`src/rtl/rsbus_d2r_req_sched.sv`:
```
// rsbus_d2r_req_sched
//   Credit-based request scheduler between a request-FIFO bank head and the
//   ring. A head is granted when the scheduler is enabled and its requester
//   still has credit. The grant is held until the ring accepts it. The FIFO
//   head is then popped, and a fixed number of dead cycles follows.
//   Completions return credits.
//
// Ports
//   clk, rst_n            clock, asynchronous active-low reset
//   cfg_en                enable; low blocks new grants only
//   i_stb/i_prior/i_req/i_rid   FIFO-bank head (valid, priority, code, id)
//   i_ack                 one-cycle pop pulse toward the FIFO bank
//   g_stb/g_prior/g_req/g_rid   grant toward the ring (held until g_ack)
//   g_ack                 ring accepted the grant
//   c_stb/c_rid           completion, releases one credit of c_rid
//   o_stall               head blocked for STALL_LIMIT cycles
//   o_err                 sticky credit-underflow error
module rsbus_d2r_req_sched #(
  parameter int MAX_OUT     = 4,
  parameter int HOLD_CYCLES = 3,
  parameter int STALL_LIMIT = 255
) (
  input  logic       clk,
  input  logic       rst_n,
  input  logic       cfg_en,
  input  logic       i_stb,
  input  logic [1:0] i_prior,
  input  logic [3:0] i_req,
  input  logic [3:0] i_rid,
  output logic       i_ack,
  output logic       g_stb,
  output logic [1:0] g_prior,
  output logic [3:0] g_req,
  output logic [3:0] g_rid,
  input  logic       g_ack,
  input  logic       c_stb,
  input  logic [3:0] c_rid,
  output logic       o_stall,
  output logic       o_err
);

  localparam logic [2:0] LP_MAX   = 3'(MAX_OUT);
  localparam logic [3:0] LP_HOLD  = 4'(HOLD_CYCLES);
  localparam logic [7:0] LP_STALL = 8'(STALL_LIMIT);

  typedef enum logic [1:0] {ST_IDLE, ST_ISSUE, ST_HOLD} state_t;

  state_t     r_state;
  state_t     w_state_nxt;

  logic [2:0] r_credit [16];
  logic [3:0] r_hold;
  logic [3:0] w_hold_nxt;
  logic [7:0] r_stall;
  logic [7:0] w_stall_nxt;

  logic       r_g_stb;
  logic       r_i_ack;
  logic [1:0] r_g_prior;
  logic [3:0] r_g_req;
  logic [3:0] r_g_rid;
  logic       r_o_stall;
  logic       r_o_err;

  logic       w_g_stb_nxt;
  logic       w_i_ack_nxt;
  logic [1:0] w_g_prior_nxt;
  logic [3:0] w_g_req_nxt;
  logic [3:0] w_g_rid_nxt;

  logic       w_grant;
  logic       w_accept;
  logic       w_underflow;

  assign w_grant  = (r_state == ST_IDLE) & i_stb & cfg_en & (r_credit[i_rid] < LP_MAX);
  assign w_accept = (r_state == ST_ISSUE) & g_ack;
  // A same-cycle grant increment on the completing rid absorbs the decrement.
  assign w_underflow = c_stb & (r_credit[c_rid] == 3'd0) & ~(w_accept & (r_g_rid == c_rid));

  // State register
  always_ff @(posedge clk or negedge rst_n) begin
    if (!rst_n) begin
      r_state <= ST_IDLE;
    end else begin
      r_state <= w_state_nxt;
    end
  end

  // Next-state logic
  always_comb begin
    w_state_nxt = r_state;
    case (r_state)
      ST_IDLE:  if (w_grant) w_state_nxt = ST_ISSUE;
      ST_ISSUE: if (g_ack) w_state_nxt = ST_HOLD;
      ST_HOLD:  if (r_hold <= 4'd1) w_state_nxt = ST_IDLE;
      default:  w_state_nxt = ST_IDLE;
    endcase
  end

  // Output / counter next values (all outputs are registered below)
  always_comb begin
    w_g_stb_nxt   = r_g_stb;
    w_i_ack_nxt   = 1'b0;
    w_g_prior_nxt = r_g_prior;
    w_g_req_nxt   = r_g_req;
    w_g_rid_nxt   = r_g_rid;
    w_hold_nxt    = r_hold;
    w_stall_nxt   = r_stall;
    case (r_state)
      ST_IDLE: begin
        if (w_grant) begin
          w_g_stb_nxt   = 1'b1;
          w_g_prior_nxt = i_prior;
          w_g_req_nxt   = i_req;
          w_g_rid_nxt   = i_rid;
        end
        if (!i_stb || w_grant) begin
          w_stall_nxt = '0;
        end else if (r_stall != LP_STALL) begin
          w_stall_nxt = r_stall + 8'd1;
        end
      end
      ST_ISSUE: begin
        if (g_ack) begin
          w_g_stb_nxt = 1'b0;
          w_i_ack_nxt = 1'b1;
          w_hold_nxt  = LP_HOLD;
        end
      end
      ST_HOLD: begin
        if (r_hold != 4'd0) w_hold_nxt = r_hold - 4'd1;
      end
      default: ;
    endcase
  end

  always_ff @(posedge clk or negedge rst_n) begin
    if (!rst_n) begin
      r_g_stb   <= 1'b0;
      r_i_ack   <= 1'b0;
      r_g_prior <= '0;
      r_g_req   <= '0;
      r_g_rid   <= '0;
      r_hold    <= '0;
      r_stall   <= '0;
      r_o_stall <= 1'b0;
      r_o_err   <= 1'b0;
    end else begin
      r_g_stb   <= w_g_stb_nxt;
      r_i_ack   <= w_i_ack_nxt;
      r_g_prior <= w_g_prior_nxt;
      r_g_req   <= w_g_req_nxt;
      r_g_rid   <= w_g_rid_nxt;
      r_hold    <= w_hold_nxt;
      r_stall   <= w_stall_nxt;
      r_o_stall <= (w_stall_nxt == LP_STALL);
      if (w_underflow) r_o_err <= 1'b1;
    end
  end

  // Credit counters: +1 on ring acceptance, -1 on completion, floor at 0.
  always_ff @(posedge clk or negedge rst_n) begin
    if (!rst_n) begin
      for (int unsigned i = 0; i < 16; i++) r_credit[i] <= '0;
    end else begin
      for (int unsigned i = 0; i < 16; i++) begin
        if ((w_accept && (r_g_rid == 4'(i))) && !(c_stb && (c_rid == 4'(i)))) begin
          if (r_credit[i] < LP_MAX) r_credit[i] <= r_credit[i] + 3'd1;
        end else if (!(w_accept && (r_g_rid == 4'(i))) && (c_stb && (c_rid == 4'(i)))) begin
          if (r_credit[i] != 3'd0) r_credit[i] <= r_credit[i] - 3'd1;
        end
      end
    end
  end

  assign g_stb   = r_g_stb;
  assign i_ack   = r_i_ack;
  assign g_prior = r_g_prior;
  assign g_req   = r_g_req;
  assign g_rid   = r_g_rid;
  assign o_stall = r_o_stall;
  assign o_err   = r_o_err;

endmodule
```
`config.mk`:
```
export PLATFORM = ihp-sg13g2
export DESIGN_NAME = rsbus_d2r_req_sched
export DESIGN_NICKNAME = d
export VERILOG_FILES = /design/src/rtl/rsbus_d2r_req_sched.sv
export SDC_FILE = /design/constraint.sdc
export NUM_CORES = 1
export LEC_CHECK = 0
export BUFFER_PORTS_ARGS = -buffer_cell sg13g2_buf_2
export CAP_MARGIN = 20
export CORE_ASPECT_RATIO = 0.75
export CORE_UTILIZATION = 54
export CTS_BUF_LIST = sg13g2_buf_8
export DETAILED_ROUTE_END_ITERATION = 7
export PLACE_DENSITY_LB_ADDON = 0.1
export RECOVER_POWER = 25
export SYNTH_ARGS = -nofsm -noshare
export SYNTH_HDL_FRONTEND = slang
export SYNTH_SLANG_ARGS = --single-unit
```
`constraint.sdc`:
```
create_clock -name clk -period 1.3 [get_ports clk]
set_clock_uncertainty 0.2 [all_clocks]
set_input_delay 0.065 -clock clk [delete_from_list [all_inputs] [get_ports clk]]
set_output_delay 0.065 -clock clk [all_outputs]
set_load 0.005 [all_outputs]
```
# Yosys cells after proc, flatten, opt, wreduce, memory -nomap -nowiden
# Cells that the tools add are included.
dict set report classes {
  add_sub_neg 34
  multipliers 0
  div_mod_pow 0
  magnitude_cmp 20
  n_eq_ne 55
  n_shift 0
  muxes 85
  bitwise_logic 10
  reduce_logical 173
}
# op count
set ops {}
lappend ops {{$mux 3} 68}
lappend ops {{$reduce_bool 2->1} 34}
lappend ops {{$eq 4x4->1 const B} 16}
lappend ops {{$logic_and 1x1->1} 64}
lappend ops {{$reduce_and 3->1} 19}
lappend ops {{$lt 3x3->1 const B} 17}
lappend ops {{$add 3x1->3 const B} 16}
lappend ops {{$reduce_bool 3->1} 16}
lappend ops {{$sub 3x1->3 const B} 16}
lappend ops {{$logic_not 1->1} 33}
lappend ops {{$eq 4x3->1 const B} 8}
lappend ops {{$ne 2x1->1 const B} 16}
lappend ops {{$bmux 3 s4} 2}
lappend ops {{$mux 8} 3}
lappend ops {{$eq 4x2->1 const B} 4}
lappend ops {{$ge 5x5->1 const B} 2}
lappend ops {{$not 4->5} 2}
lappend ops {{$add 8x1->8 const B} 1}
lappend ops {{$eq 4x1->1 const B} 2}
lappend ops {{$eq 8x8->1 const B} 1}
lappend ops {{$logic_not 4->1} 2}
lappend ops {{$mux 4} 2}
lappend ops {{$ne 2x2->1 const B} 4}
lappend ops {{$ne 8x8->1 const B} 1}
lappend ops {{other kinds (17)} 28}
dict set report word_totals {
  register_bits 76
  latch_bits 0
  mem_bits_rw 0
  rom_bits 0
  input_bits 20
  out_inout_bits 14
  word_cells 403
  mem_count 0
}

# Logic depth before layout (Yosys ltp)
# Gate-level depths: netlist (run 1).
dict set report depth {
  word_depth 10
  ltp_mapped 9
  depth_no_buf 5
}

# Worst setup path before layout (run 1)
# No wires, ideal clock.
dict set report synth_timing {
  kind {reg-to-reg}
  startpoint {register r_credit[2] (netlist bit)}
  endpoint {register r_g_prior[0] (netlist: g_prior[0])}
  setup_time_ps 118
  t_arrival_ps 1095
  required_ps 982
  path_slack_ps -113
  path_stages_with_launch 8
  path_buffers 3
  period_less_slack_ps 1413
  path_cell_list {dfrbpq_1 -> buf_2 -> mux4_1 -> mux4_1 -> or2_1 -> buf_2 -> buf_2 -> mux2_1}
}
dict set report synth_between {
  elab_chain_len 6
}
# element line
set synth_rtl {}
lappend synth_rtl {{start, declared} 51} ;# logic [2:0] r_credit [16];
lappend synth_rtl {{$bmux 3 s4} 75} ;# assign w_grant = (r_state == ST_IDLE) & i_stb & cfg_en & (r_credit[i_rid] < LP_MAX);
lappend synth_rtl {{$mux 3 (not written as such) (2 in a row)} 75}
lappend synth_rtl {{$lt 3x3->1} 75}
lappend synth_rtl {{$and 1x1->1} 75}
lappend synth_rtl {{$reduce_and 2->1 (no source line)} -}
lappend synth_rtl {{end signal, assigned} 151} ;# r_g_prior <= w_g_prior_nxt;
lappend synth_rtl {{end, declared} 59} ;# logic [1:0] r_g_prior;
# Every way passes these cells. The select of a mux whose other input is x is not followed.
# A chain may end at the register's enable or synchronous reset.

# Final worst setup path (run 1)
dict set report layout_timing {
  startpoint {register r_state[0]}
  endpoint {register r_credit[21] (netlist bit)}
}
dict set report layout_between {
  elab_chain_len 7
}
# element line
set layout_rtl {}
lappend layout_rtl {{start, declared} 48} ;# state_t r_state;
lappend layout_rtl {{start signal, assigned} 85} ;# r_state <= w_state_nxt;
lappend layout_rtl {{$eq 2x1->1 (*)} 76} ;# assign w_accept = (r_state == ST_ISSUE) & g_ack;
lappend layout_rtl {{$and 1x1->1 (*)} 76}
lappend layout_rtl {{$logic_and 1x1->1 (*)} {167, 169}}
lappend layout_rtl {{$logic_not 1->1} 169} ;# end else if (!(w_accept && (r_g_rid == 4'(i))) && (c_stb && (c_rid == 4'(i)))) begin
lappend layout_rtl {{$logic_and 1x1->1} 169}
lappend layout_rtl {{$reduce_bool 2->1 (no source line)} -}
lappend layout_rtl {{$reduce_and 3->1 (no source line)} -}
# Mark *: on every way between the ends. The rest lies on a longest branch, timed or not.

==> results of run 1 <==
[stage by stage]
step / TNS (ns) / setup WS (ns)
floorplan: -0.817 / -0.0687
global placement: -1.15 / -0.0760
detailed placement: -2.49 / -0.0967
CTS: -1.63 / -0.0701
global route: -5.40 / -0.146
finish: -1.98 / -0.0810
[worst min path at each step]
stage | start | end | slack, ns | cells past startpoint
final | g_ack | i_ack$_DFF_PN0_ | 0.006 | 4
after detailed placement | g_ack | r_state[0]$_DFFE_PN0P_ | 0.02 | 2
after floorplan | g_ack | r_state[0]$_DFFE_PN0P_ | -0.05 | 1
after global placement | g_ack | r_state[0]$_DFFE_PN0P_ | 0.02 | 2
after CTS | g_ack | i_ack$_DFF_PN0_ | 0.007 | 4
after global routing | g_ack | i_ack$_DFF_PN0_ | 0.009 | 4
[registers in the layout, indices dropped and copies added (netlist names), 2 cells and up]
| name | count |
|---|---|
| r_stall | 8 |
| g_rid | 4 |
| r_state | 2 |
| g_req | 4 |
| g_prior | 2 |
| r_credit | 48 |
| r_hold | 4 |
[power groups by stage]
stage,clock [uW],combinational [uW],sequential (uW)
6_report,1610,2270,4450
5_1_grt,1750,2500,4510
4_1_cts,1640,2210,4420
3_5_place_dp,0,2070,4450
3_3_place_gp,0,2010,4400
2_1_floorplan,0,1480,4280
[worst min-delay path, cell delays in order]
cell      delay (ns)
buf_2           0.06
nand3b_1        0.05
buf_1           0.12
inv_1           0.09
[synthesized netlist by cell type (all sizes together) (15+ instances only)]
cell type and number:
dfrbpq 76, o21ai 64, buf 54, nor3 51, a21oi 37, nor2 36, inv 31, nand2 29
nand3 29, or2 20, nor2b 19, nand2b 17, nor4 17, a22oi 16, or3 15
[routing by layer]
metal	vias up	routed length, um	track usage (%)
Metal2	2334	9840	23.3
Metal1	2571	-	-
Metal5	-	13	0
Metal4	4	697	0.263
Metal3	153	8630	15.6
[cell type report]
| type | instances | area (um2) | area share [%] |
|---|---|---|---|
| clock buffers | 17 | 401 | 3.57 |
| clock inverters | 4 | 21.8 | 0.194 |
| inverters | 31 | 169 | 1.50 |
| multi-input cells | 448 | 4970 | 44.3 |
| flip-flops and latches | 76 | 3750 | 33.4 |
| repair buffers | 211 | 1920 | 17.1 |
[what timing repair did]
item                                    in CTS  in global routing
gates cloned                                 0                  0
hold endpoints to repair                    26                  0
setup buffers                               16                  6
hold buffers                                16                  0
pin swaps                                   25                 16
endpoints found under the setup margin      53                 70
gates resized for setup                     36                 28
[cell families (layout without fill, tap and decap cells)]
group                     count (synthesis)  in the layout
buffers and inverters                    85            263
AOI/OAI and AO/OA                       125            125
and+or+nand+nor                         285            285
DFF                                      76             76
xor gates and xnor gates                 18             18
muxes                                    20             20
==> out/results.env, run 1 <==
CRIT_SLOWEST_CELL='or4_1'
CRIT_PATH_START='r_state[0]$_DFFE_PN0P_'
CRITICAL_PATH_CELL_COUNT=8
WORSTREG2REGEND='r_credit[21]$_DFFE_PN0P_'
CP.ARRIVAL_NS=1.29
PLACE_INST=728
RSZ_0062_RAISED_AFTER_GLOBAL_ROUTING='true'
WORSTPATHBUFFERINVERTERCOUNT=3
SYNTH_CELL_TYPES=33
SYNTH.AREA.TOP_CELLS='dfrbpq_1 (41%), o21ai_1 (6.4%), nor3_1 (4.2%)'
MAX-SLEW-MARGIN-REL_PCT=87.6
CTS.PATH.MAX_BUFFERS=2
FINALCRITPERIODSHARE_PCT=106
MAXSLEWVIOLCOUNT=0
SYNTH_XOR_AREA_SHARE_PCT=2.86
TIMING.CRITICAL_PATH.SLOWEST_CELL_DELAY_NS=0.21
CRIT_END='r_credit[21]$_DFFE_PN0P_'
DIE-AREA_UM2=27300
UTILIZATION_PCT=68.4
CORE_AREA_UM2=16400
POWER_uW=8330
MAXCAPVIOLCOUNT=0
YOSYSTOPAREACELL='dfrbpq_1'
NUMBER_OF_ANTENNA_VIOLATIONS_AT_THE_FIRST_CHECK_IN_GLOBAL_ROUTING=0
ANT_NETS=0
LEADING_CELL_TYPES_IN_THE_LAYOUT_FILL_AND_TAPS_EXCLUDED='buf_1 (134), o21ai_1 (64), dfrbpq_1 (63)'
MOSTFREQUENTLAYOUTCELL='buf_1'
REG2REG_SLACK_NS=-0.08
CRIT_PATH_START_KIND='flip-flop'
RUN_STATUS='finished with violations'
WORSTPATHCELLLIST='nand3b_1 -> buf_4 -> buf_1 -> or4_1 -> buf_2 -> and2_1 -> a21oi_2 -> o21ai_1'
LEAKAGE_uW=0.400
VIA_PER_INST=6.43
CTS_TREE='done'
CP_MAX_FO=7
POWER-PER-CELL-AREA_nW_PER_UM2=742
LEAST_MARGIN_PIN_SLEW_NS=0.312
YS_FF_LATCH=76
GRT_MAX_DEGREE=17
FINISH.NET_COUNT=805
CLOCK_LATENCY_NS=0.23
COMB_POWER_SHARE_PCT=27.3
CRITICAL_PATH.TOP_DELAY_FAMILY='simple AND/OR/NAND/NOR gates'
WIRELENGTH_MM=19.2
PLACED_CELL_AREA_UM2=10100
CLKSLEWWORSTSETUPHOLDPATHS_NS=0.03
NWELLTAPS=0
FINAL_PERIOD_MINUS_WORST_SETUP_SLACK_NS=1.38
WL_PER_CELL_UM=24.4
YS.WARNINGS.COUNT=1
POWER.INTERNAL_uW=6070
CRITICALPATHCATEGORY='reg -> reg'
SYNTH.CELL_AREA_UM2=9130
H_TREE_LEVELS=4
DRC=0
TRITONCTS.NUM_BUFFERS=17
SYNTH.AREA.MUX_SHARE_PCT=5.50
VIA_COUNT_OF_THE_FIRST_GLOBAL_ROUTING_PASS=4979
SYNTH_COMB_AREA_LEADER='simple AND/OR/NAND/NOR gates'
DRT_FIRST_PASS_ITERS=5
VIOLATIONS_IN_THE_FINAL_REPORTS='max-fanout violations, negative setup slack'
DIE_H_UM=148
FANOUT_VIOLATIONS=1
GRT_REMAINING_OVERFLOW=0
ROUTABILITYCONGESTION=0.501
SYNTH_CELLS=609
TIMING.CRITICAL_PATH.REQUIRED_NS=1.21
SYNTH.NET_COUNT=629
YS.FLOP_TYPE='dfrbpq_1'
GRT_USAGE_PCT=9.59
IO-PIN-COUNT=34
SHARE_OF_THE_SYNTHESIZED_AREA_IN_COMPOUND_GATES_AO_OA_AOI_OAI_PCT=13.2
FP.DIEW_UM=185
REG2REGPATHDEPTH=8
CLOCK.FMAX_MHz=724
SYNTH_AREA_PER_CELL_UM2=15.0
AREA_DELTA_SYNTH_FINAL_PCT=22.9
CTS.ROOT.BUFFER_CELL='buf_8'
YS_SEQ_AREA_SHARE_PCT=40.8
SYNTH_SIMPLE_GATE_AREA_SHARE_PCT=30.4
FINALHOLDVIOLCOUNT=0
CTS_NUM_SINKS=76
VDD.IR_DROP.WORST_mV=10.3
DP_HPWL_MM=14.2
WIRE_LENGTH_OF_THE_FIRST_GLOBAL_ROUTING_PASS_MM=30.6
NUM_ANTENNA_CELLS=0
SEQUENTIALPOWERSHARE_PCT=53.4
POWER_FRAC_CLOCK_PCT=19.3
LAYOUT.FILLER_CELLS=782
PORT_BUFFERS=33
DRIVE_GT1_SHARE_PCT=17.7
FINAL_CRITICAL_PATH_SETUP_SLACK_NS=-0.0810
ENDPOINT_KIND='flip-flop'
FINAL.HOLD.WORST_SLACK_NS=0.00628
EFFECTIVE_UTILIZATION_AT_FLOORPLAN_PCT=55.6
WORSTREG2REGSTART='r_state[0]$_DFFE_PN0P_'
LAYOUTNONFILLERINSTCOUNT=787
POWER_SWITCHING_SHARE_PCT=27.2
WORST_HOLD_PATH_TYPE='in -> reg'
ROWS=29
DETAILED_ROUTE_ITER0_VIOLATIONS=352
FINAL_AREA_UM2=11200
P_SWITCHING_uW=2260
SYNTH_TOP_CELL_AREA_SHARE_PCT=40.8
ROUTED-VIA-COUNT=5062
SETUP_VIOL=51
Note: power is estimated with default switching activity, not from simulation.
==> run 2, diff against run 1 <==
- ABC_CLOCK_PERIOD_IN_PS: default -> 1750
- CTS_CLUSTER_DIAMETER: default -> 50
- clock period: 1.3 -> 1.75 ns (I/O delays scaled with it)
==> out/results.env, run 2 (synthesized netlist as in run 1, its figures left out) <==
TIMING.CRITICAL_PATH.REQUIRED_NS=1.66
VIA_COUNT_OF_THE_FIRST_GLOBAL_ROUTING_PASS=4354
FP.DIEW_UM=185
ROWS=29
CRITICALPATHCATEGORY='in -> reg'
CLOCK.FMAX_MHz=591
WIRELENGTH_MM=16.8
H_TREE_LEVELS=4
CLOCK_LATENCY_NS=0.23
DRC=0
CTS.REPAIR_TIMING.SETUP_BUFFER_COUNT=0
MOST_REPEATED_LIBRARY_CELL_ON_THE_CRITICAL_PATH='mux4_1'
DRT_FIRST_PASS_ITERS=4
LEADING_CELL_TYPES_IN_THE_LAYOUT_FILL_AND_TAPS_EXCLUDED='dfrbpq_1 (76), o21ai_1 (64), nor3_1 (42)'
CTS_TREE='done'
PLACED_CELL_AREA_UM2=9210
LARGEST_REGISTER_FF_COUNT=48
FANOUT_VIOLATIONS=1
WORSTPATHBUFFERINVERTERCOUNT=3
CTS_NUM_SINKS=76
DRIVE_GT1_SHARE_PCT=9.55
FINISH.NET_COUNT=678
MAXSLEWVIOLCOUNT=0
CTS.ROOT.BUFFER_CELL='buf_8'
NUMBER_OF_ANTENNA_VIOLATIONS_AT_THE_FIRST_CHECK_IN_GLOBAL_ROUTING=0
LARGEST_REGISTER='r_credit'
SETUP_VIOL=0
FIN_SETUP_TNS_NS=0
NUM_ANTENNA_CELLS=0
DIE_H_UM=148
LEAST_MARGIN_PIN_SLEW_NS=0.400
CRIT_SLOWEST_CELL='dlygate4sd3_1'
CTS.PATH.MAX_BUFFERS=2
CRITICAL_PATH.TOP_DELAY_FAMILY='multiplexers'
FINALHOLDVIOLCOUNT=0
FINAL_AREA_UM2=9860
CLKSLEWWORSTSETUPHOLDPATHS_NS=0.03
WORSTPATHCELLLIST='dlygate4sd3_1 -> buf_2 -> mux4_1 -> mux4_1 -> or2_1 -> buf_4 -> mux2_1'
MAX-SLEW-MARGIN-REL_PCT=84.1
GRT_REMAINING_OVERFLOW=0
MAXCAPVIOLCOUNT=0
TIMING.CRITICAL_PATH.SLOWEST_CELL_DELAY_NS=0.34
DIE-AREA_UM2=27300
DETAILED_ROUTE_ITER0_VIOLATIONS=293
LEAKAGE_uW=0.465
ANT_NETS=0
CRIT_PATH_START_KIND='primary input'
VIA_PER_INST=6.79
NWELLTAPS=0
ROUTED-VIA-COUNT=4479
ENDPOINT_KIND='flip-flop'
IO-PIN-COUNT=34
GRT_USAGE_PCT=8.48
FINALCRITPERIODSHARE_PCT=96.7
PORT_BUFFERS=33
CP.ARRIVAL_NS=1.60
DP_HPWL_MM=12.7
VIOLATIONS_IN_THE_FINAL_REPORTS='max-fanout violations'
ROUTABILITYCONGESTION=0.504
WORST_HOLD_PATH_TYPE='in -> reg'
FINAL_PERIOD_MINUS_WORST_SETUP_SLACK_NS=1.69
RSZ_0062_RAISED_AFTER_GLOBAL_ROUTING='false'
CORE_AREA_UM2=16400
CP_MAX_FO=8
GRT_MAX_DEGREE=17
WL_PER_CELL_UM=25.4
EFFECTIVE_UTILIZATION_AT_FLOORPLAN_PCT=55.6
MOSTFREQUENTLAYOUTCELL='dfrbpq_1'
VDD.IR_DROP.WORST_mV=7.91
TRITONCTS.NUM_BUFFERS=17
POWER-PER-CELL-AREA_nW_PER_UM2=589
RUN_STATUS='finished with violations'
LARGEST_REGISTERS='r_credit: 48 flops, r_stall: 8 flops'
AREA_DELTA_SYNTH_FINAL_PCT=7.99
WIRE_LENGTH_OF_THE_FIRST_GLOBAL_ROUTING_PASS_MM=26.9
LAYOUT.FILLER_CELLS=859
-- run 2: cell count changes in the layout (fill, tap and decap cells not counted), moves of 13 or more --
cell / change
buf_1: -99
buf_2: -15
dfrbpq_1: +13
dfrbpq_2: -13
nor3_1: +14
nor3_2: -14
-- run 2: layer usage --
metal / vias to the layer above / routed length [um] / GRT usage (%)
Metal4: 0 / 569 / 0
Metal1: 2310 / - / -
Metal2: 2045 / 8200 / 19.4
Metal5: - / 0 / 0
Metal3: 124 / 8010 / 14.9
-- run 2: worst paths after layout --
path                                   startpoint                        to  slack (ns)  cells after the start
max in group asynchronous                   rst_n  r_credit[43]$_DFFE_PN0P_        0.89                      3
min reg2reg                 r_hold[3]$_DFFE_PN0P_     r_hold[3]$_DFFE_PN0P_        0.07                      2
min                                      c_rid[3]         o_err$_DFFE_PN0P_        0.02                      4
min in group asynchronous                   rst_n  r_credit[46]$_DFFE_PN0P_        0.15                      2
max reg2reg                r_state[0]$_DFFE_PN0P_  r_credit[22]$_DFFE_PN0P_        0.14                      7
max                                      i_rid[1]      g_req[1]$_DFFE_PN0P_        0.06                      7
-- run 2: cell type report --
type,count,area [um2],share of cell area (%)
clock inverters,4,21.8,0.221
flip-flops and latches,76,3720,37.7
repair buffers,84,806,8.17
clock buffers,17,401,4.07
multi-input cells,448,4740,48.1
inverters,31,169,1.71
-- run 2: timing repair --
| item | CTS | global route |
|---|---|---|
| hold endpoints to repair | 17 | 0 |
| hold buffers | 14 | 0 |
| endpoints found under the setup margin | 0 | 5 |
| gates resized for setup | 0 | 2 |
-- run 2: worst reg2reg max path, delay by kind of cell, from the launching register on --
| family | cells | stage delay [ns] |
|---|---|---|
| and+or+nand+nor | 3 | 0.57 |
| AOI/OAI and AO/OA | 1 | 0.07 |
| xor gates and xnor gates | 1 | 0.12 |
| buffers and inverters | 2 | 0.29 |
| DFF | 1 | 0.25 |
-- run 2: power breakdown --
group | switching, uW | internal, uW
clock | 469 | 713
combinational | 652 | 594
sequential | 408 | 2970
total | 1530 | 4280
-- run 2: per-stage QoR --
step	total power (uW)	setup slack [ns]	hold WS, ns	utilization (%)	instances
after global routing	6100	0.0115	0.0276	60.1	660
after detailed placement	4600	0.134	0.0653	56.1	625
after CTS	5820	0.0366	0.00571	60.1	660
after floorplan	4260	0.337	-0.0315	-	609
final	5810	0.0585	0.0219	60.1	660
after global placement	4560	0.156	0.0523	56.1	625
==> run 3, diff against run 2 <==
- ABC_AREA: default -> 1
- CAP_MARGIN: 20 -> default
==> out/results.env, run 3 <==
RUN_STATUS='finished with violations'
VIOLATIONS_IN_THE_FINAL_REPORTS='max-fanout violations'
GRT_USAGE_PCT=8.54
VDD.IR_DROP.WORST_mV=17.7
ANT_NETS=0
PLACE_INST=672
CLKSLEWWORSTSETUPHOLDPATHS_NS=0.03
LEAST_MARGIN_PIN_SLEW_NS=0.320
DRC=0
ROWS=28
WORST_HOLD_PATH_TYPE='in -> reg'
CTS_NUM_SINKS=76
MOSTFREQUENTLAYOUTCELL='inv_1'
CTS.ROOT.BUFFER_CELL='buf_8'
SYNTH.CELL_AREA_UM2=8580
YS.FLOP_TYPE='dfrbpq_1'
AREA_DELTA_SYNTH_FINAL_PCT=18.4
NUMBER_OF_ANTENNA_VIOLATIONS_AT_THE_FIRST_CHECK_IN_GLOBAL_ROUTING=0
LIBRARY_CELL_WITH_THE_HIGHEST_INSTANCE_COUNT_AFTER_SYNTHESIS='inv_1'
YOSYSTOPAREACELL='dfrbpq_1'
WL_METAL2_MM=8.57
SHARE_OF_THE_SYNTHESIZED_AREA_IN_COMPOUND_GATES_AO_OA_AOI_OAI_PCT=11.3
CLOCK_LATENCY_NS=0.23
WIRELENGTH_MM=16.7
CORE_AREA_UM2=15300
SYNTH_TOP_CELL_AREA_SHARE_PCT=43.4
SYNTH_COMMON_CELLS='inv_1 (94), nand2_1 (89), dfrbpq_1 (76)'
FINAL_PERIOD_MINUS_WORST_SETUP_SLACK_NS=1.73
WORSTPATHBUFFERINVERTERCOUNT=6
CLOCK.FMAX_MHz=579
CTS_TREE='done'
NWELLTAPS=0
FANOUT_VIOLATIONS=1
DETAILROUTE.WIRELENGTH.METAL3_MM=7.39
TRITONCTS.NUM_BUFFERS=17
LAYOUTNONFILLERINSTCOUNT=753
WORSTREG2REGSTART='r_state[1]$_DFFE_PN0P_'
SYNTH_SIMPLE_GATE_AREA_SHARE_PCT=27.2
RSZ_0062_RAISED_AFTER_GLOBAL_ROUTING='true'
DIE_H_UM=144
CTS.PATH.MAX_BUFFERS=2
TIMING.CRITICAL_PATH.REQUIRED_NS=1.66
DIE-AREA_UM2=26000
H_TREE_LEVELS=4
LEAKAGE_uW=0.376
SYNTH_COMB_AREA_LEADER='simple AND/OR/NAND/NOR gates'
YS_SEQ_AREA_SHARE_PCT=43.4
SYNTH_CELL_TYPES=28
ROUTABILITYCONGESTION=0.498
DRT_FIRST_PASS_ITERS=4
ENDPOINT_KIND='flip-flop'
GRT_MAX_DEGREE=17
YS.WARNINGS.COUNT=1
EFFECTIVE_UTILIZATION_AT_FLOORPLAN_PCT=55.9
LARGEST_REGISTER='r_credit'
NUM_ANTENNA_CELLS=0
MAXSLEWVIOLCOUNT=0
FINALCRITPERIODSHARE_PCT=98.7
PORT_BUFFERS=33
MAXCAPVIOLCOUNT=0
DETAILROUTE.WIRELENGTH.METAL4_UM=701
WIRE_LENGTH_OF_THE_FIRST_GLOBAL_ROUTING_PASS_MM=26.1
LARGEST_REGISTERS='r_credit: 48 flops, r_stall: 8 flops'
YS_FF_LATCH=76
SYNTH_XOR_AREA_SHARE_PCT=9.48
DETAILED_ROUTE_ITER0_VIOLATIONS=359
CRITICAL_PATH.TOP_DELAY_FAMILY='buffers and inverters'
WL_PER_CELL_UM=22.1
DRIVE_GT1_SHARE_PCT=13.4
LARGEST_REGISTER_FF_COUNT=48
IO-PIN-COUNT=34
TIMING.HOLD.WORST.START='i_rid[2]'
WORSTPATHCELLLIST='inv_4 -> nand3_1 -> buf_8 -> nor3_2 -> buf_8 -> nand3_1 -> buf_1 -> o21ai_1 -> buf_2 -> buf_1 -> o21ai_1'
CRIT_PATH_START_KIND='flip-flop'
SYNTH.AREA.MUX_SHARE_PCT=1.27
POWER-PER-CELL-AREA_nW_PER_UM2=680
CRIT_SLOWEST_CELL='dfrbpq_2'
CRITICALPATHCATEGORY='reg -> reg'
FINISH.NET_COUNT=771
SYNTH_CELLS=619
SYNTH.NET_COUNT=639
FINAL.HOLD.WORST_SLACK_NS=0.0126
LAYOUT.FILLER_CELLS=808
VIA_PER_INST=5.93
VIA_COUNT_OF_THE_FIRST_GLOBAL_ROUTING_PASS=4393
CP_MAX_FO=6
LEADING_CELL_TYPES_IN_THE_LAYOUT_FILL_AND_TAPS_EXCLUDED='inv_1 (91), nand2_1 (82), dfrbpq_1 (74)'
SYNTH_AREA_PER_CELL_UM2=13.9
MAX-SLEW-MARGIN-REL_PCT=87.2
CRIT_PATH_START='r_state[1]$_DFFE_PN0P_'
ROUTED-VIA-COUNT=4464
GRT_REMAINING_OVERFLOW=0
UTILIZATION_PCT=66.2
FP.DIEW_UM=181
SYNTH.AREA.TOP_CELLS='dfrbpq_1 (43%), xnor2_1 (9.5%), nand2_1 (7.5%)'
CP.ARRIVAL_NS=1.63
SETUP_VIOL=0
DP_HPWL_MM=12.2
FINALHOLDVIOLCOUNT=0
TIMING.CRITICAL_PATH.SLOWEST_CELL_DELAY_NS=0.20
run 3: changes by cell type after synthesis, sizes merged, moves of 20 or more:
cell   previous run  this run
nand3            29        56
or2              20         0
inv              31        96
buf              54         8
nor3             51        16
nor2             36        56
nand2            29        89
xnor2             9        56
run 3: layout make-up:
type	count	area [um2]	share of cell area [%]
clock buffer	17	401	3.95
clock inverter	4	21.8	0.214
inverter	96	543	5.34
multi-input combinational	439	4320	42.6
sequential	76	3730	36.7
timing repair buffer	121	1140	11.2
run 3: tightest hold or removal path: stages:
cell and delay [ns]:
buf_2 0.07, inv_1 0.15, o21ai_1 0.10
run 3: path summary, 6_finish.rpt:
check	slack [ns]	endpoint	cells after the start
hold reg to reg	0.07	r_hold[3]$_DFFE_PN0P_	1
hold / removal	0.01	g_rid[2]$_DFFE_PN0P_	3
setup reg to reg	0.02	r_credit[22]$_DFFE_PN0P_	11
setup / recovery	0.02	r_credit[22]$_DFFE_PN0P_	11
min in group asynchronous	0.30	r_stall[1]$_DFF_PN0_	2
max in group asynchronous	0.52	r_credit[28]$_DFFE_PN0P_	4
run 3: cells by family after synthesis:
logic type,after synthesis
AOI/OAI and AO/OA,104
xor gates and xnor gates,56
buffers and inverters,104
DFF,76
muxes,6
and+or+nand+nor,273
run 3: what timing repair did:
item,CTS,global route
gates resized for setup,0,40
setup endpoints to repair,9,47
pin swaps,8,22
setup buffers,12,33
endpoints found under the hold margin,17,0
hold buffers,15,0
run 3: power by group:
group / internal (uW) / switching [uW]
logic: 888 / 1160
clock network: 713 / 469
registers: 3320 / 343
total: 4930 / 1980
run 3: routing by layer:
metal	GRT usage, %	vias to the layer above	share of wire (%)
Metal1	-	2323	-
Metal2	20.6	2015	51
Metal3	14.1	124	44
Metal4	0.120	2	4.2
Metal5	0	-	0.042
run 3: per-stage QoR:
| step | power (uW) | setup slack (ns) | instance area [um2] | TNS, ns |
|---|---|---|---|---|
| 2_1_floorplan | 5010 | 0.221 | 8580 | 0 |
| 3_3_place_gp | 5460 | 0.0341 | 8990 | 0 |
| 3_5_place_dp | 5560 | -0.0634 | 8990 | -0.296 |
| 4_1_cts | 6800 | 0.00288 | 9750 | 0 |
| 5_1_grt | 7320 | -0.0921 | 10200 | -0.963 |
| 6_report | 6900 | 0.0235 | 10200 | 0 |
